## src/rtl/thread_issue_scheduler.sv

```systemverilog
// Round-robin issue scheduler for hardware thread contexts sharing one dispatch pipeline.
// Tracks in-flight threads, caps occupancy, flags illegal retires and supports a drain handshake.
module thread_issue_scheduler #(
  parameter int unsigned NUM_THREADS  = 4,
  parameter int unsigned ID_W         = 2,
  parameter int unsigned MAX_INFLIGHT = 4
) (
  input  logic                   clk,
  input  logic                   rst,
  input  logic [NUM_THREADS-1:0] req,
  input  logic [NUM_THREADS-1:0] halt_mask,
  input  logic                   stall,
  input  logic                   retire_valid,
  input  logic [ID_W-1:0]        retire_id,
  input  logic                   drain_req,
  output logic                   issue_valid,
  output logic [ID_W-1:0]        issue_id,
  output logic [NUM_THREADS-1:0] grant,
  output logic [NUM_THREADS-1:0] inflight,
  output logic [ID_W:0]          inflight_count,
  output logic                   drained,
  output logic                   err_retire
);

  localparam int unsigned CNT_W = ID_W + 1;

  typedef enum logic [1:0] {
    ST_RUN     = 2'd0,
    ST_DRAIN   = 2'd1,
    ST_DRAINED = 2'd2
  } state_e;

  state_e                 state_q, state_d;
  logic                   issue_valid_q, issue_valid_d;
  logic [ID_W-1:0]        issue_id_q, issue_id_d;
  logic [NUM_THREADS-1:0] grant_q, grant_d;
  logic [NUM_THREADS-1:0] inflight_q, inflight_d;
  logic [CNT_W-1:0]       inflight_count_q, inflight_count_d;
  logic [ID_W-1:0]        rr_ptr_q, rr_ptr_d;
  logic                   drained_q, drained_d;
  logic                   err_retire_q, err_retire_d;

  logic [NUM_THREADS-1:0] eligible;
  logic [ID_W-1:0]        winner;
  logic                   found;
  logic                   do_issue;
  logic                   retire_legal;
  int unsigned            idx;

  // Next-state, arbitration and in-flight bookkeeping
  always_comb begin
    state_d          = state_q;
    issue_valid_d    = 1'b0;
    issue_id_d       = issue_id_q;
    grant_d          = '0;
    inflight_d       = inflight_q;
    inflight_count_d = '0;
    rr_ptr_d         = rr_ptr_q;
    err_retire_d     = err_retire_q;
    winner           = '0;
    found            = 1'b0;
    idx              = 0;

    eligible = req & ~halt_mask & ~inflight_q;

    // First eligible thread at or after the round-robin pointer
    for (int unsigned k = 0; k < NUM_THREADS; k++) begin
      idx = (32'(rr_ptr_q) + k) % NUM_THREADS;
      if (!found && eligible[ID_W'(idx)]) begin
        found  = 1'b1;
        winner = ID_W'(idx);
      end
    end

    // Capacity uses the pre-retire count; freed slots become usable next cycle
    do_issue = (state_q == ST_RUN) && !drain_req && !stall && found &&
               (32'(inflight_count_q) < MAX_INFLIGHT);

    retire_legal = retire_valid && ({1'b0, retire_id} < CNT_W'(NUM_THREADS)) &&
                   inflight_q[retire_id];

    if (retire_legal) begin
      inflight_d[retire_id] = 1'b0;
    end else if (retire_valid) begin
      err_retire_d = 1'b1;
    end

    if (do_issue) begin
      issue_valid_d      = 1'b1;
      issue_id_d         = winner;
      grant_d            = NUM_THREADS'(1) << winner;
      inflight_d[winner] = 1'b1;
      rr_ptr_d           = ID_W'((32'(winner) + 1) % NUM_THREADS);
    end

    for (int unsigned k = 0; k < NUM_THREADS; k++) begin
      inflight_count_d = inflight_count_d + CNT_W'(inflight_d[k]);
    end

    unique case (state_q)
      ST_RUN:     if (drain_req) state_d = ST_DRAIN;
      ST_DRAIN:   if (inflight_count_d == '0) state_d = ST_DRAINED;
      ST_DRAINED: if (!drain_req) state_d = ST_RUN;
      default:    state_d = ST_RUN;
    endcase

    drained_d = (state_d == ST_DRAINED);
  end

  always_ff @(posedge clk or negedge rst) begin
    if (!rst) begin
      state_q          <= ST_RUN;
      issue_valid_q    <= 1'b0;
      issue_id_q       <= '0;
      grant_q          <= '0;
      inflight_q       <= '0;
      inflight_count_q <= '0;
      rr_ptr_q         <= '0;
      drained_q        <= 1'b0;
      err_retire_q     <= 1'b0;
    end else begin
      state_q          <= state_d;
      issue_valid_q    <= issue_valid_d;
      issue_id_q       <= issue_id_d;
      grant_q          <= grant_d;
      inflight_q       <= inflight_d;
      inflight_count_q <= inflight_count_d;
      rr_ptr_q         <= rr_ptr_d;
      drained_q        <= drained_d;
      err_retire_q     <= err_retire_d;
    end
  end

  assign issue_valid    = issue_valid_q;
  assign issue_id       = issue_id_q;
  assign grant          = grant_q;
  assign inflight       = inflight_q;
  assign inflight_count = inflight_count_q;
  assign drained        = drained_q;
  assign err_retire     = err_retire_q;

endmodule
```

## config.mk

```make
export PLATFORM = ihp-sg13g2
export DESIGN_NAME = thread_issue_scheduler
export DESIGN_NICKNAME = d
export VERILOG_FILES = /design/src/rtl/thread_issue_scheduler.sv
export SDC_FILE = /design/constraint.sdc
export NUM_CORES = 1
export LEC_CHECK = 0
export BUFFER_PORTS_ARGS = -buffer_cell sg13g2_buf_2
export CELL_PAD_IN_SITES_DETAIL_PLACEMENT = 1
export CELL_PAD_IN_SITES_GLOBAL_PLACEMENT = 2
export CORE_AREA = 20 20 102 105
export DETAILED_ROUTE_END_ITERATION = 8
export DIE_AREA = 0 0 122 125
export PLACE_DENSITY = 0.89
export SLEW_MARGIN = 10
export SYNTH_ARGS = -nofsm -noshare
export SYNTH_HDL_FRONTEND = slang
export SYNTH_SLANG_ARGS = --single-unit
```

## constraint.sdc

```tcl
create_clock -name clk -period 2 [get_ports clk]
set_input_delay 0.3 -clock clk [delete_from_list [all_inputs] [get_ports clk]]
set_output_delay 0.3 -clock clk [all_outputs]
set_load 0.1 [all_outputs]
```

Yosys cells after proc, flatten, opt, wreduce, memory -nomap -nowiden. Index checks and enable logic that the tools add are counted.

Bits in latches: 0. Word-level logic and storage cells: 85. RAM bits: 0. Register bits after elaboration: 20. Memory bits (read-only): 0. Bits of input ports: 15. Memories kept: 0.

Bitwise logic cells: 8. Equal/unequal tests: 3. Magnitude comparators: 9. Reductions and logical operators: 18. Shifts and indexed selects: 1. Muxes and demuxes: 30. Divide/modulo/power cells: 0. Add/sub/neg operators: 7. $mul: 0.

Operators with widths (count): 2-bit by 3-bit < comparator with 1-bit output (second input constant) (6); 2-bit two-way mux (7); 4-bit bitwise AND (3); 1-bit two-way mux (12); 4-bit two-way mux (3); 4-bit inverter (3); 1-bit binary-select mux with 2-bit select (5); 1-bit logical AND (10); 2-bit case mux with 3 select lines (1); 1-bit logical NOT (5); 2-bit by 1-bit adder with 2-bit output (second input constant) (2); 2-bit adder (second input constant) (2); 1-bit demux with 2-bit select (2); 2-bit == test (second input constant) (2); 2-bit by 1-bit greater-or-equal comparator with 1-bit output (second input constant) (2); 4-bit bitwise OR (1); 1-bit by 2-bit left shift with 4-bit output (first input constant) (1); 2-bit by 1-bit adder with 3-bit output (1); 3-bit by 1-bit adder with 3-bit output (1); 3-bit logical NOT (1); 3-bit < comparator (second input constant) (1); 1-bit by 1-bit adder with 2-bit output (1); 2-bit by 1-bit == test with 1-bit output (second input constant) (1); 2-bit logical NOT (1); other kinds (2) (2).

Longest topological paths before layout. Gate-level depths: netlist (run 1).

Word-level depth: 28. Mapped depth: 10. Gate-level depth less buffers: 9.

Worst setup path before layout (run 1). No wires, ideal clock.

Path kind: register -> register. Start: reg inflight_q[0] (netlist: inflight[0]). End: reg inflight_count_q[1] (netlist: inflight_count[1]). Arrival time: 1.639 ns. Path buffers: 1. Setup slack: 0.233 ns. Setup time: 0.128 ns. Required time: 1.872 ns. Cell stages (with the launch flop): 10. Clock period less this slack: 1.767 ns. Cells stage by stage: dfrbpq_1 > nor2b_2 > nand3_1 > nand4_1 > a21o_1 > buf_4 > mux2_1 > mux2_1 > o21ai_1 > xor2_1.

Word-level cells in the longest chain between the ends: 23. Elaborated cells on any way between the ends: 41.

Ends and longest elaborated chain: start, declared (RTL line 37) `logic [NUM_THREADS-1:0] inflight_q, inflight_d;`; start signal, assigned (RTL line 126) `inflight_q <= inflight_d;`; 4-bit inverter (RTL line 64) `eligible = req & ~halt_mask & ~inflight_q;`; 4-bit bitwise AND (RTL line 64); 1-bit binary-select mux with 2-bit select (RTL line 69) `if (!found && eligible[ID_W'(idx)]) begin`; 1-bit two-way mux (implied by the code) (RTL line 69); 1-bit two-way mux (RTL line 69); 1-bit logical NOT (RTL line 69); 1-bit logical AND (RTL line 69); 1-bit two-way mux (RTL line 69); [... 8 more ...]; 1-bit two-way mux (implied by the code) (RTL line 92) `inflight_d[winner] = 1'b1;`; 1-bit demux with 2-bit select (RTL line 92); 4-bit bitwise OR (no source line); 4-bit two-way mux (*) (RTL line 88) `if (do_issue) begin`; 1-bit by 1-bit adder with 2-bit output (RTL line 97) `inflight_count_d = inflight_count_d + CNT_W'(inflight_d[k]);`; 2-bit by 1-bit adder with 3-bit output (RTL line 97); 3-bit by 1-bit adder with 3-bit output (*) (RTL line 97); via inflight_count_d[1] (RTL line 38) `logic [CNT_W-1:0] inflight_count_q, inflight_count_d;`; end signal, assigned (RTL line 127) `inflight_count_q <= inflight_count_d;`; end, declared (RTL line 38).

Mark *: on every way through the listed nets, which the timed path passes. The rest lies on a longest branch. The select of a mux whose other input is x is not followed. A chain may end at the register's enable or synchronous reset.

Final worst setup path (run 1).
Start: reg rr_ptr_q[1]. End: reg inflight_count_q[1] (netlist: inflight_count[1]).

Word-level cells in the longest chain between the ends: 21. Elaborated cells on any way between the ends: 37.

Ends and longest elaborated chain: start, declared (RTL line 39) `logic [ID_W-1:0] rr_ptr_q, rr_ptr_d;`; start signal, assigned (RTL line 128) `rr_ptr_q <= rr_ptr_d;`; parallel branches: the longest is 17 deep, another holds 2-bit by 3-bit < comparator with 1-bit output; 4-bit two-way mux (*) (RTL line 88); 1-bit by 1-bit adder with 2-bit output (RTL line 97); 2-bit by 1-bit adder with 3-bit output (RTL line 97); 3-bit by 1-bit adder with 3-bit output (*) (RTL line 97); via inflight_count_d[1] (RTL line 38).

Mark *: on every way through the listed nets, which the timed path passes. The select of a mux whose other input is x is not followed.

==> qor.yml, run 1 <==
startpoint_type: "flop"
num_vias: 1126
initial_core_util_pct: 33.9
cts_tree: "built"
antenna_found_initial: 0
synth.most_common_cell: "dfrbpq_1"
leakage_nw: 241
yosys_warnings: 1
final_util_pct: 38.4
clockBufferDepth: 2
synth_common_cells: "19 x dfrbpq_1, 15 x o21ai_1, 14 x nand2_1"
post-route-min-period_ns: 1.68
synth.ff_latch_count: 19
io_pins: 31
cp_data_required_time_ns: 2.05
core_um2: 6480
drv_slew: 0
fillers: 487
period_share_pct: 83.8
worst_ep_arrival_time_ns: 1.72
row_count: 21
vdd_drop_max_v: 0.00422
grt_pass1_wl_um: 7980
area_delta_synth_final_pct: 13.2
tap_cells: 0
netlist_top_cells_area: "dfrbpq_1 42%, o21ai_1 6.2%, nand2_1 4.6%"
clock_latency_ns: 0.19
drt_drc_violations_left: 0
viasPerCell: 6.29
endpoint_kind: "flop"
hp-class: "reg -> reg"
synth.top_cell.area_share_pct: 42.4
worst_slew_pin_slew_ns: 0.273
crit_path_max_fanout: 7
seq_area_um2: 931
fanout_violations: 0
drive_above_1_share_pct: 23.5
path_clk_slew_ns: 0.04
gp_congestion: 0.466
netlist_instances: 141
syn_nets: 156
yosysTopAreaCell: "dfrbpq_1"
multi_input_area_um2: 1070
relSlewSlack_pct: 89.1
die_x_um: 122
grt_max_degree: 9
hold_viol: 0
synth_cell_types: 31
synthFlopType: "dfrbpq_1"
cts_setup_buffers: 0
cts_buffers: 5
grt_use_total_pct: 4.82
cts_resized: 0
yosysSeqAreaShare_pct: 42.4
max_freq_ghz: 0.596
crit_type: "reg -> reg"
finClkSkew_ns: 0.00516
first_iter_violations: 55
setup_viol: 0
syn_area_um2: 2200
place_hpwl_um: 4140
p_total_w: 0.00160
grt-ovfl-total: 0
avgSynthCellArea_um2: 15.6
layout.nets: 195
n_antenna_cell: 0
die_area_um2: 15300
maxCapViolCount: 0
fin_setup_tns_ns: 0
rsz0062_at_grt: "false"
grt_pass1_vias: 1184
wirelength_um: 5100
status: "completed"
cts.hold.buffers_added: 0
p_per_area_nw_per_um2: 643
dp_slack_ns: 0.204
drt_pre_antenna_iters: 4
hold_slack_ns: 0.288
cts_max_level: 2
wl_per_cell_um: 28.5
root_buffer: "buf_4"
setup_ws_ns: 0.323
portBuffers: 30
die_y_um: 125
antenna_left: 0
cts.sinks: 19
==> logic make-up after synthesis <==
family | Yosys count | share of synthesized area [%]
AND/OR/NAND/NOR | 65 | 26.7
AO/OA/AOI/OAI | 33 | 15.9
flip-flops | 19 | 42.4
buffers and inverters | 17 | 8.84
multiplexers | 4 | 4.22
XOR/XNOR | 3 | 1.98
==> metal layers <==
metal | vias up | routed length (um) | GRT usage, %
Metal2 | 525 | 2990 | 13.5
Metal3 | 17 | 2020 | 6.46
Metal4 | 0 | 97 | 0
Metal1 | 584 | - | -
Metal5 | - | 0 | 0
==> report_power, final <==
part	internal, W	switching, W
logic	0.000203	0.000497
registers	0.000659	0.0000567
clock network	0.0000933	0.0000870
total	0.000956	0.000641
==> layout by cell type, fill, tap and decap left out, types with 2 or more instances in the layout <==
master,synthesis,layout
a21o_1,4,4
a21oi_1,5,5
a221oi_1,4,4
a22oi_1,4,4
and2_1,4,4
and3_1,4,4
buf_1,0,8
buf_2,0,30
buf_4,5,5
dfrbpq_1,19,19
inv_1,8,9
inv_2,2,2
mux2_1,3,3
nand2_1,14,14
nand2b_1,5,5
nand3_1,7,7
nor2_1,10,10
nor2b_1,7,7
nor2b_2,2,2
nor3_1,5,5
o21ai_1,15,15
or2_1,2,2
xnor2_1,2,2
==> worst max-delay path, stage by stage, from the launching register on <==
cell      delay [ns]
dfrbpq_1        0.23
nor2b_1         0.11
nand3_1         0.06
nand4_1         0.21
a21o_1          0.25
mux2_1          0.18
mux2_1          0.19
o21ai_1         0.15
xor2_1          0.15
==> through the flow <==
step | std cells | instance area (um^2)
final | 179 | 2490
after global routing | 179 | 2490
after CTS | 179 | 2490
after detailed placement | 173 | 2410
after global placement | 173 | 2410
after floorplan | 141 | 2200
==> registers in the layout (all words and copies together) (netlist names) <==
signal,flops
err_retire,1
grant,4
inflight,4
inflight_count,3
issue_id,2
issue_valid,1
rr_ptr_q,2
state_q,2
==> cell type report <==
class                   instances  share of cell area, %
repair buffers                 38                   13.3
clock buffers                   5                   2.92
inverters                      11                   3.07
clock inverters                 1                  0.219
flip-flops and latches         19                   37.4
multi-input cells             105                   43.1
==> worst paths after layout <==
| check | start | endpoint | slack, ns | cells past startpoint |
|---|---|---|---|---|
| max | rr_ptr_q[1]$_DFFE_PN0P_ | inflight_count[1]$_DFF_PN0_ | 0.32 | 8 |
| min | err_retire$_DFFE_PN0P_ | err_retire$_DFFE_PN0P_ | 0.29 | 1 |
| max reg2reg | rr_ptr_q[1]$_DFFE_PN0P_ | inflight_count[1]$_DFF_PN0_ | 0.32 | 8 |
| min reg2reg | err_retire$_DFFE_PN0P_ | err_retire$_DFFE_PN0P_ | 0.29 | 1 |
| max in group asynchronous | rst | grant[0]$_DFF_PN0_ | 1.38 | 2 |
| min in group asynchronous | rst | rr_ptr_q[0]$_DFFE_PN0P_ | 0.33 | 1 |
No activity file was read; power rests on OpenSTA's default activity.
==> run 2: changes to the inputs <==
Clock period 2 ns to 1.8 ns, I/O delays scaled along.
==> run 2 against run 1 <==
Compared with the run above: die area stayed put; cell area stayed put; non-clock buffer count stayed put; critical path depth stayed put; hold slack worse by 0.0091 ns; maximum frequency is 2.2% higher; clock-buffer cell count stayed put; via count is 3.5% lower; clock power is 13% higher; critical endpoint unchanged.
==> qor.yml, run 2 (synthesis results as in run 1) <==
antenna_left: 0  # unchanged
first_iter_violations: 32  # -42%
vdd_drop_max_v: 0.00485  # +15%
cts.sinks: 19  # unchanged
cp_cell_sequence: "nor2b_1 -> nand3_1 -> nand4_1 -> a21o_1 -> mux2_1 -> mux2_1 -> o21ai_1 -> xor2_1"
grt_use_total_pct: 4.47  # -0.34 points
drv_slew: 0  # unchanged
grt_pass1_vias: 1131  # -4.5%
wirelength_um: 4870  # -4.7%
tap_cells: 0  # unchanged
clock_latency_ns: 0.19  # about the same
crit_family: "compound AO/OA/AOI/OAI gates"
cp_data_required_time_ns: 1.85  # -0.20 ns
cts_resized: 0  # unchanged
cts_max_level: 2  # unchanged
viasPerCell: 6.07  # -3.5%
setup_viol: 0  # unchanged
worst_slew_pin_slew_ns: 0.262  # -0.0112 ns
cts_setup_buffers: 0  # unchanged
period_share_pct: 91.1  # +7.3 points
grt_max_degree: 9  # unchanged
worst_ep_arrival_time_ns: 1.69  # -0.03 ns
n_antenna_cell: 0  # unchanged
status: "completed"
finClkSkew_ns: 0.00430  # -0.000854 ns
endpoint_kind: "flop"
cts_tree: "built"
row_count: 21  # unchanged
final_cell_mix: "30 x buf_2, 19 x dfrbpq_1, 15 x o21ai_1, 14 x nand2_1, 10 x nor2_1"
crit_type: "reg -> reg"
r2r_slack_ns: 0.16  # -0.16 ns
final_util_pct: 38.4  # unchanged
clockBufferDepth: 2  # unchanged
antenna_found_initial: 0  # unchanged
hold_slack_ns: 0.278  # -0.00912 ns
critPathBufInv: 0  # unchanged
startpoint_type: "flop"
leakage_nw: 242  # +0.16%
place_hpwl_um: 3920  # -5.4%
drt_pre_antenna_iters: 4  # unchanged
core_um2: 6480  # unchanged
p_total_w: 0.00177  # +11%
portBuffers: 30  # unchanged
num_vias: 1087  # -3.5%
fanout_violations: 0  # unchanged
cts.hold.buffers_added: 0  # unchanged
root_buffer: "buf_4"
max_freq_ghz: 0.610  # +2.2%
cts_buffers: 5  # unchanged
critPathMaxStageDelay_ns: 0.25  # about the same
die_y_um: 125  # unchanged
crit_top_cell: "mux2_1"
hp-class: "in -> async"
path_clk_slew_ns: 0.04  # about the same
critPathSlowestCell: "a21o_1"
die_area_um2: 15300  # unchanged
maxCapViolCount: 0  # unchanged
fin_setup_tns_ns: 0  # unchanged
post-route-min-period_ns: 1.64  # -0.0368 ns
area_delta_synth_final_pct: 13.2  # unchanged
final_common_cell: "buf_2"
crit_path_max_fanout: 7  # unchanged
relSlewSlack_pct: 89.5  # +0.44 points
rsz0062_at_grt: "false"
hold_viol: 0  # unchanged
grt-ovfl-total: 0  # unchanged
cp-startpoint: "rr_ptr_q[1]$_DFFE_PN0P_"
rr_startpoint: "rr_ptr_q[1]$_DFFE_PN0P_"
grt_pass1_wl_um: 7520  # -5.7%
drive_above_1_share_pct: 23.5  # unchanged
wl_per_cell_um: 27.2  # -4.7%
reg2reg_depth: 8  # unchanged
io_pins: 31  # unchanged
layout.nets: 195  # unchanged
drt_drc_violations_left: 0  # unchanged
crit_cells: 8  # unchanged
initial_core_util_pct: 33.9  # unchanged
gp_congestion: 0.466  # about the same
die_x_um: 122  # unchanged
p_per_area_nw_per_um2: 713  # +11%
## run 2: area by class of cell
type                       count  area [um^2]
multi-input combinational    105         1070
timing repair buffer          38          330
inverter                      11         76.2
clock inverter                 1         5.44
clock buffer                   5         72.6
sequential                    19          931
fill                         492         3990
## run 2: worst register-to-register path, delay by kind of cell (launching register included)
kind	cells	stage delay (ns)
AOI/OAI and AO/OA	2	0.39
xor gates and xnor gates	1	0.14
and+or+nand+nor	3	0.38
DFF	1	0.24
muxes	2	0.36
## run 2: metrics by stage
step,instances,instance area [um^2],setup slack (ns)
CTS,179,2490,0.163
global route,179,2490,0.0344
detailed placement,173,2410,0.0595
global placement,173,2410,0.111
floorplan,141,2200,0.0330
finish,179,2490,0.160
## run 2: final timing paths
path,to
worst max-delay path,inflight_count[1]$_DFF_PN0_
worst max register to register,inflight_count[1]$_DFF_PN0_
min in group clk,err_retire$_DFFE_PN0P_
worst min register to register,err_retire$_DFFE_PN0P_
worst min-delay path,grant[1]$_DFF_PN0_
max in group asynchronous,rr_ptr_q[0]$_DFFE_PN0P_
## run 2: routing by layer
layer	vias to the layer above	global-route usage, %	wire length [um]
Metal1	576	-	-
Metal2	490	12.5	2790
Metal3	21	6.08	1950
Metal4	0	0	117
Metal5	-	0	0
## run 2: power breakdown
group          total (W)  internal, W  switching (W)
clock           0.000204     0.000104      0.0000997
sequential      0.000793     0.000732      0.0000610
combinational   0.000775     0.000226       0.000549
total            0.00177      0.00106       0.000709
==> run 3: changes to the inputs <==
Settings changed: ABC_AREA set to 1, PLACE_DENSITY 0.89 to 0.9.
==> run 3 against run 2 <==
Compared with the run above: sequential cell count unchanged; global-route usage shrank 0.39 points; maximum frequency up 1.8%; die area unchanged; clock-buffer cell count stayed put; hold slack worse by 0.0018 ns; via count up 2.5%; clock power decreased by 6%; cell area increased by 3.9%; first-iteration DRC count increased by 41%; wire length fell by 9.2%; critical endpoint unchanged.
==> qor.yml, run 3 <==
grt_pass1_wl_um: 6860  # -8.8%
max_freq_ghz: 0.620  # +1.8%
cts.hold.buffers_added: 0  # unchanged
r2r_slack_ns: 0.19  # +0.03 ns
cts_buffers: 5  # unchanged
cts_tree: "built"
die_y_um: 125  # unchanged
drt_pre_antenna_iters: 4  # unchanged
fin_setup_tns_ns: 0  # unchanged
synth.most_common_cell: "nand2_1"
yosysSeqAreaShare_pct: 43.4  # +1.0 points
synth.top_cell.area_share_pct: 43.4  # +1.0 points
p_total_w: 0.00223  # +26%
p_per_area_nw_per_um2: 864  # +21%
vdd_drop_max_v: 0.00651  # +34%
startpoint_type: "flop"
hold_slack_ns: 0.277  # -0.00182 ns
initial_core_util_pct: 33.1  # -0.78 points
netlist_top_cells_area: "dfrbpq_1 43%, nand2_1 12%, nand3_1 9.7%"
finClkSkew_ns: 0.00314  # -0.00117 ns
route.metal4.wl_um: 24  # -79%
relSlewSlack_pct: 91.2  # +1.7 points
final_cell_mix: "35 x nand2_1, 31 x buf_2, 23 x nand3_1, 19 x inv_1, 19 x dfrbpq_1"
clock_latency_ns: 0.18  # about the same
reg2reg_depth: 14  # +6
yosysTopAreaCell: "dfrbpq_1"
synthFlopType: "dfrbpq_1"
tap_cells: 0  # unchanged
grt-ovfl-total: 0  # unchanged
multi_input_area_um2: 1020  # -4.6%
hold_depth: 3
grt_max_degree: 9  # unchanged
fanout_violations: 0  # unchanged
drv_slew: 0  # unchanged
finalNonFillerCells: 208  # +16%
post-route-min-period_ns: 1.61  # -0.0282 ns
portBuffers: 30  # unchanged
avgSynthCellArea_um2: 13.7  # -12%
grt_pass1_vias: 1191  # +5.3%
drive_above_1_share_pct: 25.5  # +2.0 points
root_buffer: "buf_4"
clockBufferDepth: 2  # unchanged
maxCapViolCount: 0  # unchanged
antenna_found_initial: 0  # unchanged
period_share_pct: 89.5  # -1.6 points
core_um2: 6480  # unchanged
worst_slew_pin_slew_ns: 0.220  # -0.0421 ns
metal3_length_um: 2180  # +12%
synth_common_cells: "36 x nand2_1, 23 x nand3_1, 19 x dfrbpq_1"
seq_area_um2: 931  # unchanged
area_delta_synth_final_pct: 20.4
fillers: 508  # +3.3%
crit_type: "reg -> reg"
status: "completed"
cp_data_required_time_ns: 1.87  # +0.02 ns
netlist_instances: 156  # +11%
synth.ff_latch_count: 19  # unchanged
dp.cells: 200  # +16%
yosys_warnings: 1  # unchanged
setup_viol: 0  # unchanged
syn_area_um2: 2140  # -2.3%
layout.nets: 224  # +15%
row_count: 21  # unchanged
syn_nets: 171  # +9.6%
cts.sinks: 19  # unchanged
place_hpwl_um: 3700  # -5.7%
die_area_um2: 15300  # unchanged
leakage_nw: 233  # -3.4%
drt_drc_violations_left: 0  # unchanged
io_pins: 31  # unchanged
cts_max_level: 2  # unchanged
crit_path_max_fanout: 4  # -3
metal2_length_um: 2210  # -21%
die_x_um: 122  # unchanged
num_vias: 1114  # +2.5%
worst_ep_arrival_time_ns: 1.68  # about the same
grt_use_total_pct: 4.09  # -0.39 points
viasPerCell: 5.36  # -12%
hold_viol: 0  # unchanged
first_iter_violations: 45  # +41%
final_common_cell: "nand2_1"
endpoint_kind: "flop"
path_clk_slew_ns: 0.04  # about the same
gp_congestion: 0.515  # +10%
n_antenna_cell: 0  # unchanged
synth_cell_types: 20  # -35%
hp-class: "in -> reg"
antenna_left: 0  # unchanged
wirelength_um: 4420  # -9.2%
wl_per_cell_um: 21.2  # -22%
==> run 3: cell types whose count changed in the layout (fill, tap and decap cells not counted), moves of 6 or more <==
cell,change
buf_1,+6
inv_1,+10
nand2_1,+21
nand3_1,+16
nor2_1,+6
o21ai_1,-6
==> run 3: cell type report <==
cell class                      count  share of cell area, %
Clock buffer                        5                   2.81
Multi-Input combinational cell    116                   39.6
Sequential cell                    19                   36.1
Timing Repair Buffer               48                   16.9
Inverter                           19                   4.50
Clock inverter                      1                  0.211
==> run 3: metrics by stage <==
step	area, um^2	worst slack [ns]	utilization [%]
floorplan	2140	0.0293	-
global placement	2450	-0.0309	37.8
detailed placement	2450	-0.0576	37.8
CTS	2530	0.0780	39.0
global route	2580	-0.00102	39.9
finish	2580	0.188	39.9
==> run 3: repair_timing <==
item / CTS / global route
endpoints found under the setup margin: 0 / 3
resized for setup: 0 / 5
endpoints found under the hold margin: 0 / 0
setup buffers: 0 / 2
==> run 3: cell families (layout without fill, tap and decap cells) <==
kind of cell / after synthesis / count (layout) / share of synthesized area, %
AOI/OAI and AO/OA: 16 / 16 / 7.44
xor gates and xnor gates: 2 / 2 / 1.35
buffers and inverters: 21 / 73 / 9.64
DFF: 19 / 19 / 43.4
muxes: 1 / 1 / 0.931
and+or+nand+nor: 97 / 97 / 37.2
==> run 3: path summary, 6_finish.rpt <==
kind	startpoint	end
min in group asynchronous	rst	inflight[0]$_DFF_PN0_
worst max-delay path	rr_ptr_q[0]$_DFFE_PN0P_	inflight_count[1]$_DFF_PN0_
worst max register to register	rr_ptr_q[0]$_DFFE_PN0P_	inflight_count[1]$_DFF_PN0_
max in group asynchronous	rst	issue_id[1]$_DFFE_PN0P_
worst min-delay path	drain_req	state_q[0]$_DFF_PN0_
worst min register to register	err_retire$_DFFE_PN0P_	err_retire$_DFFE_PN0P_
==> run 3: worst max-delay path, stage by stage (launching register included) <==
cell and delay [ns]:
dfrbpq_1 0.21, xnor2_1 0.17, nand3_1 0.15, nand2_1 0.09, nand3_1 0.09, nand2_1 0.07
nand3_1 0.09, buf_4 0.10, nor2_2 0.06, nor2b_1 0.05, nand2_1 0.05, nand2_1 0.08
nand2_2 0.04, nand3_1 0.13, xnor2_1 0.12
==> run 3: power by group <==
| part | switching, W | internal (W) |
|---|---|---|
| clock network | 0.0000884 | 0.000104 |
| logic | 0.000848 | 0.000383 |
| registers | 0.0000463 | 0.000761 |
| total | 0.000983 | 0.00125 |
==> run 3: per-layer routing <==
metal | vias to the layer above | part of all wire (%) | track usage (%)
Metal5 | - | 0 | 0
Metal4 | 0 | 0.54 | 0
Metal3 | 6 | 49 | 7.60
Metal2 | 489 | 50 | 8.81
Metal1 | 619 | - | -
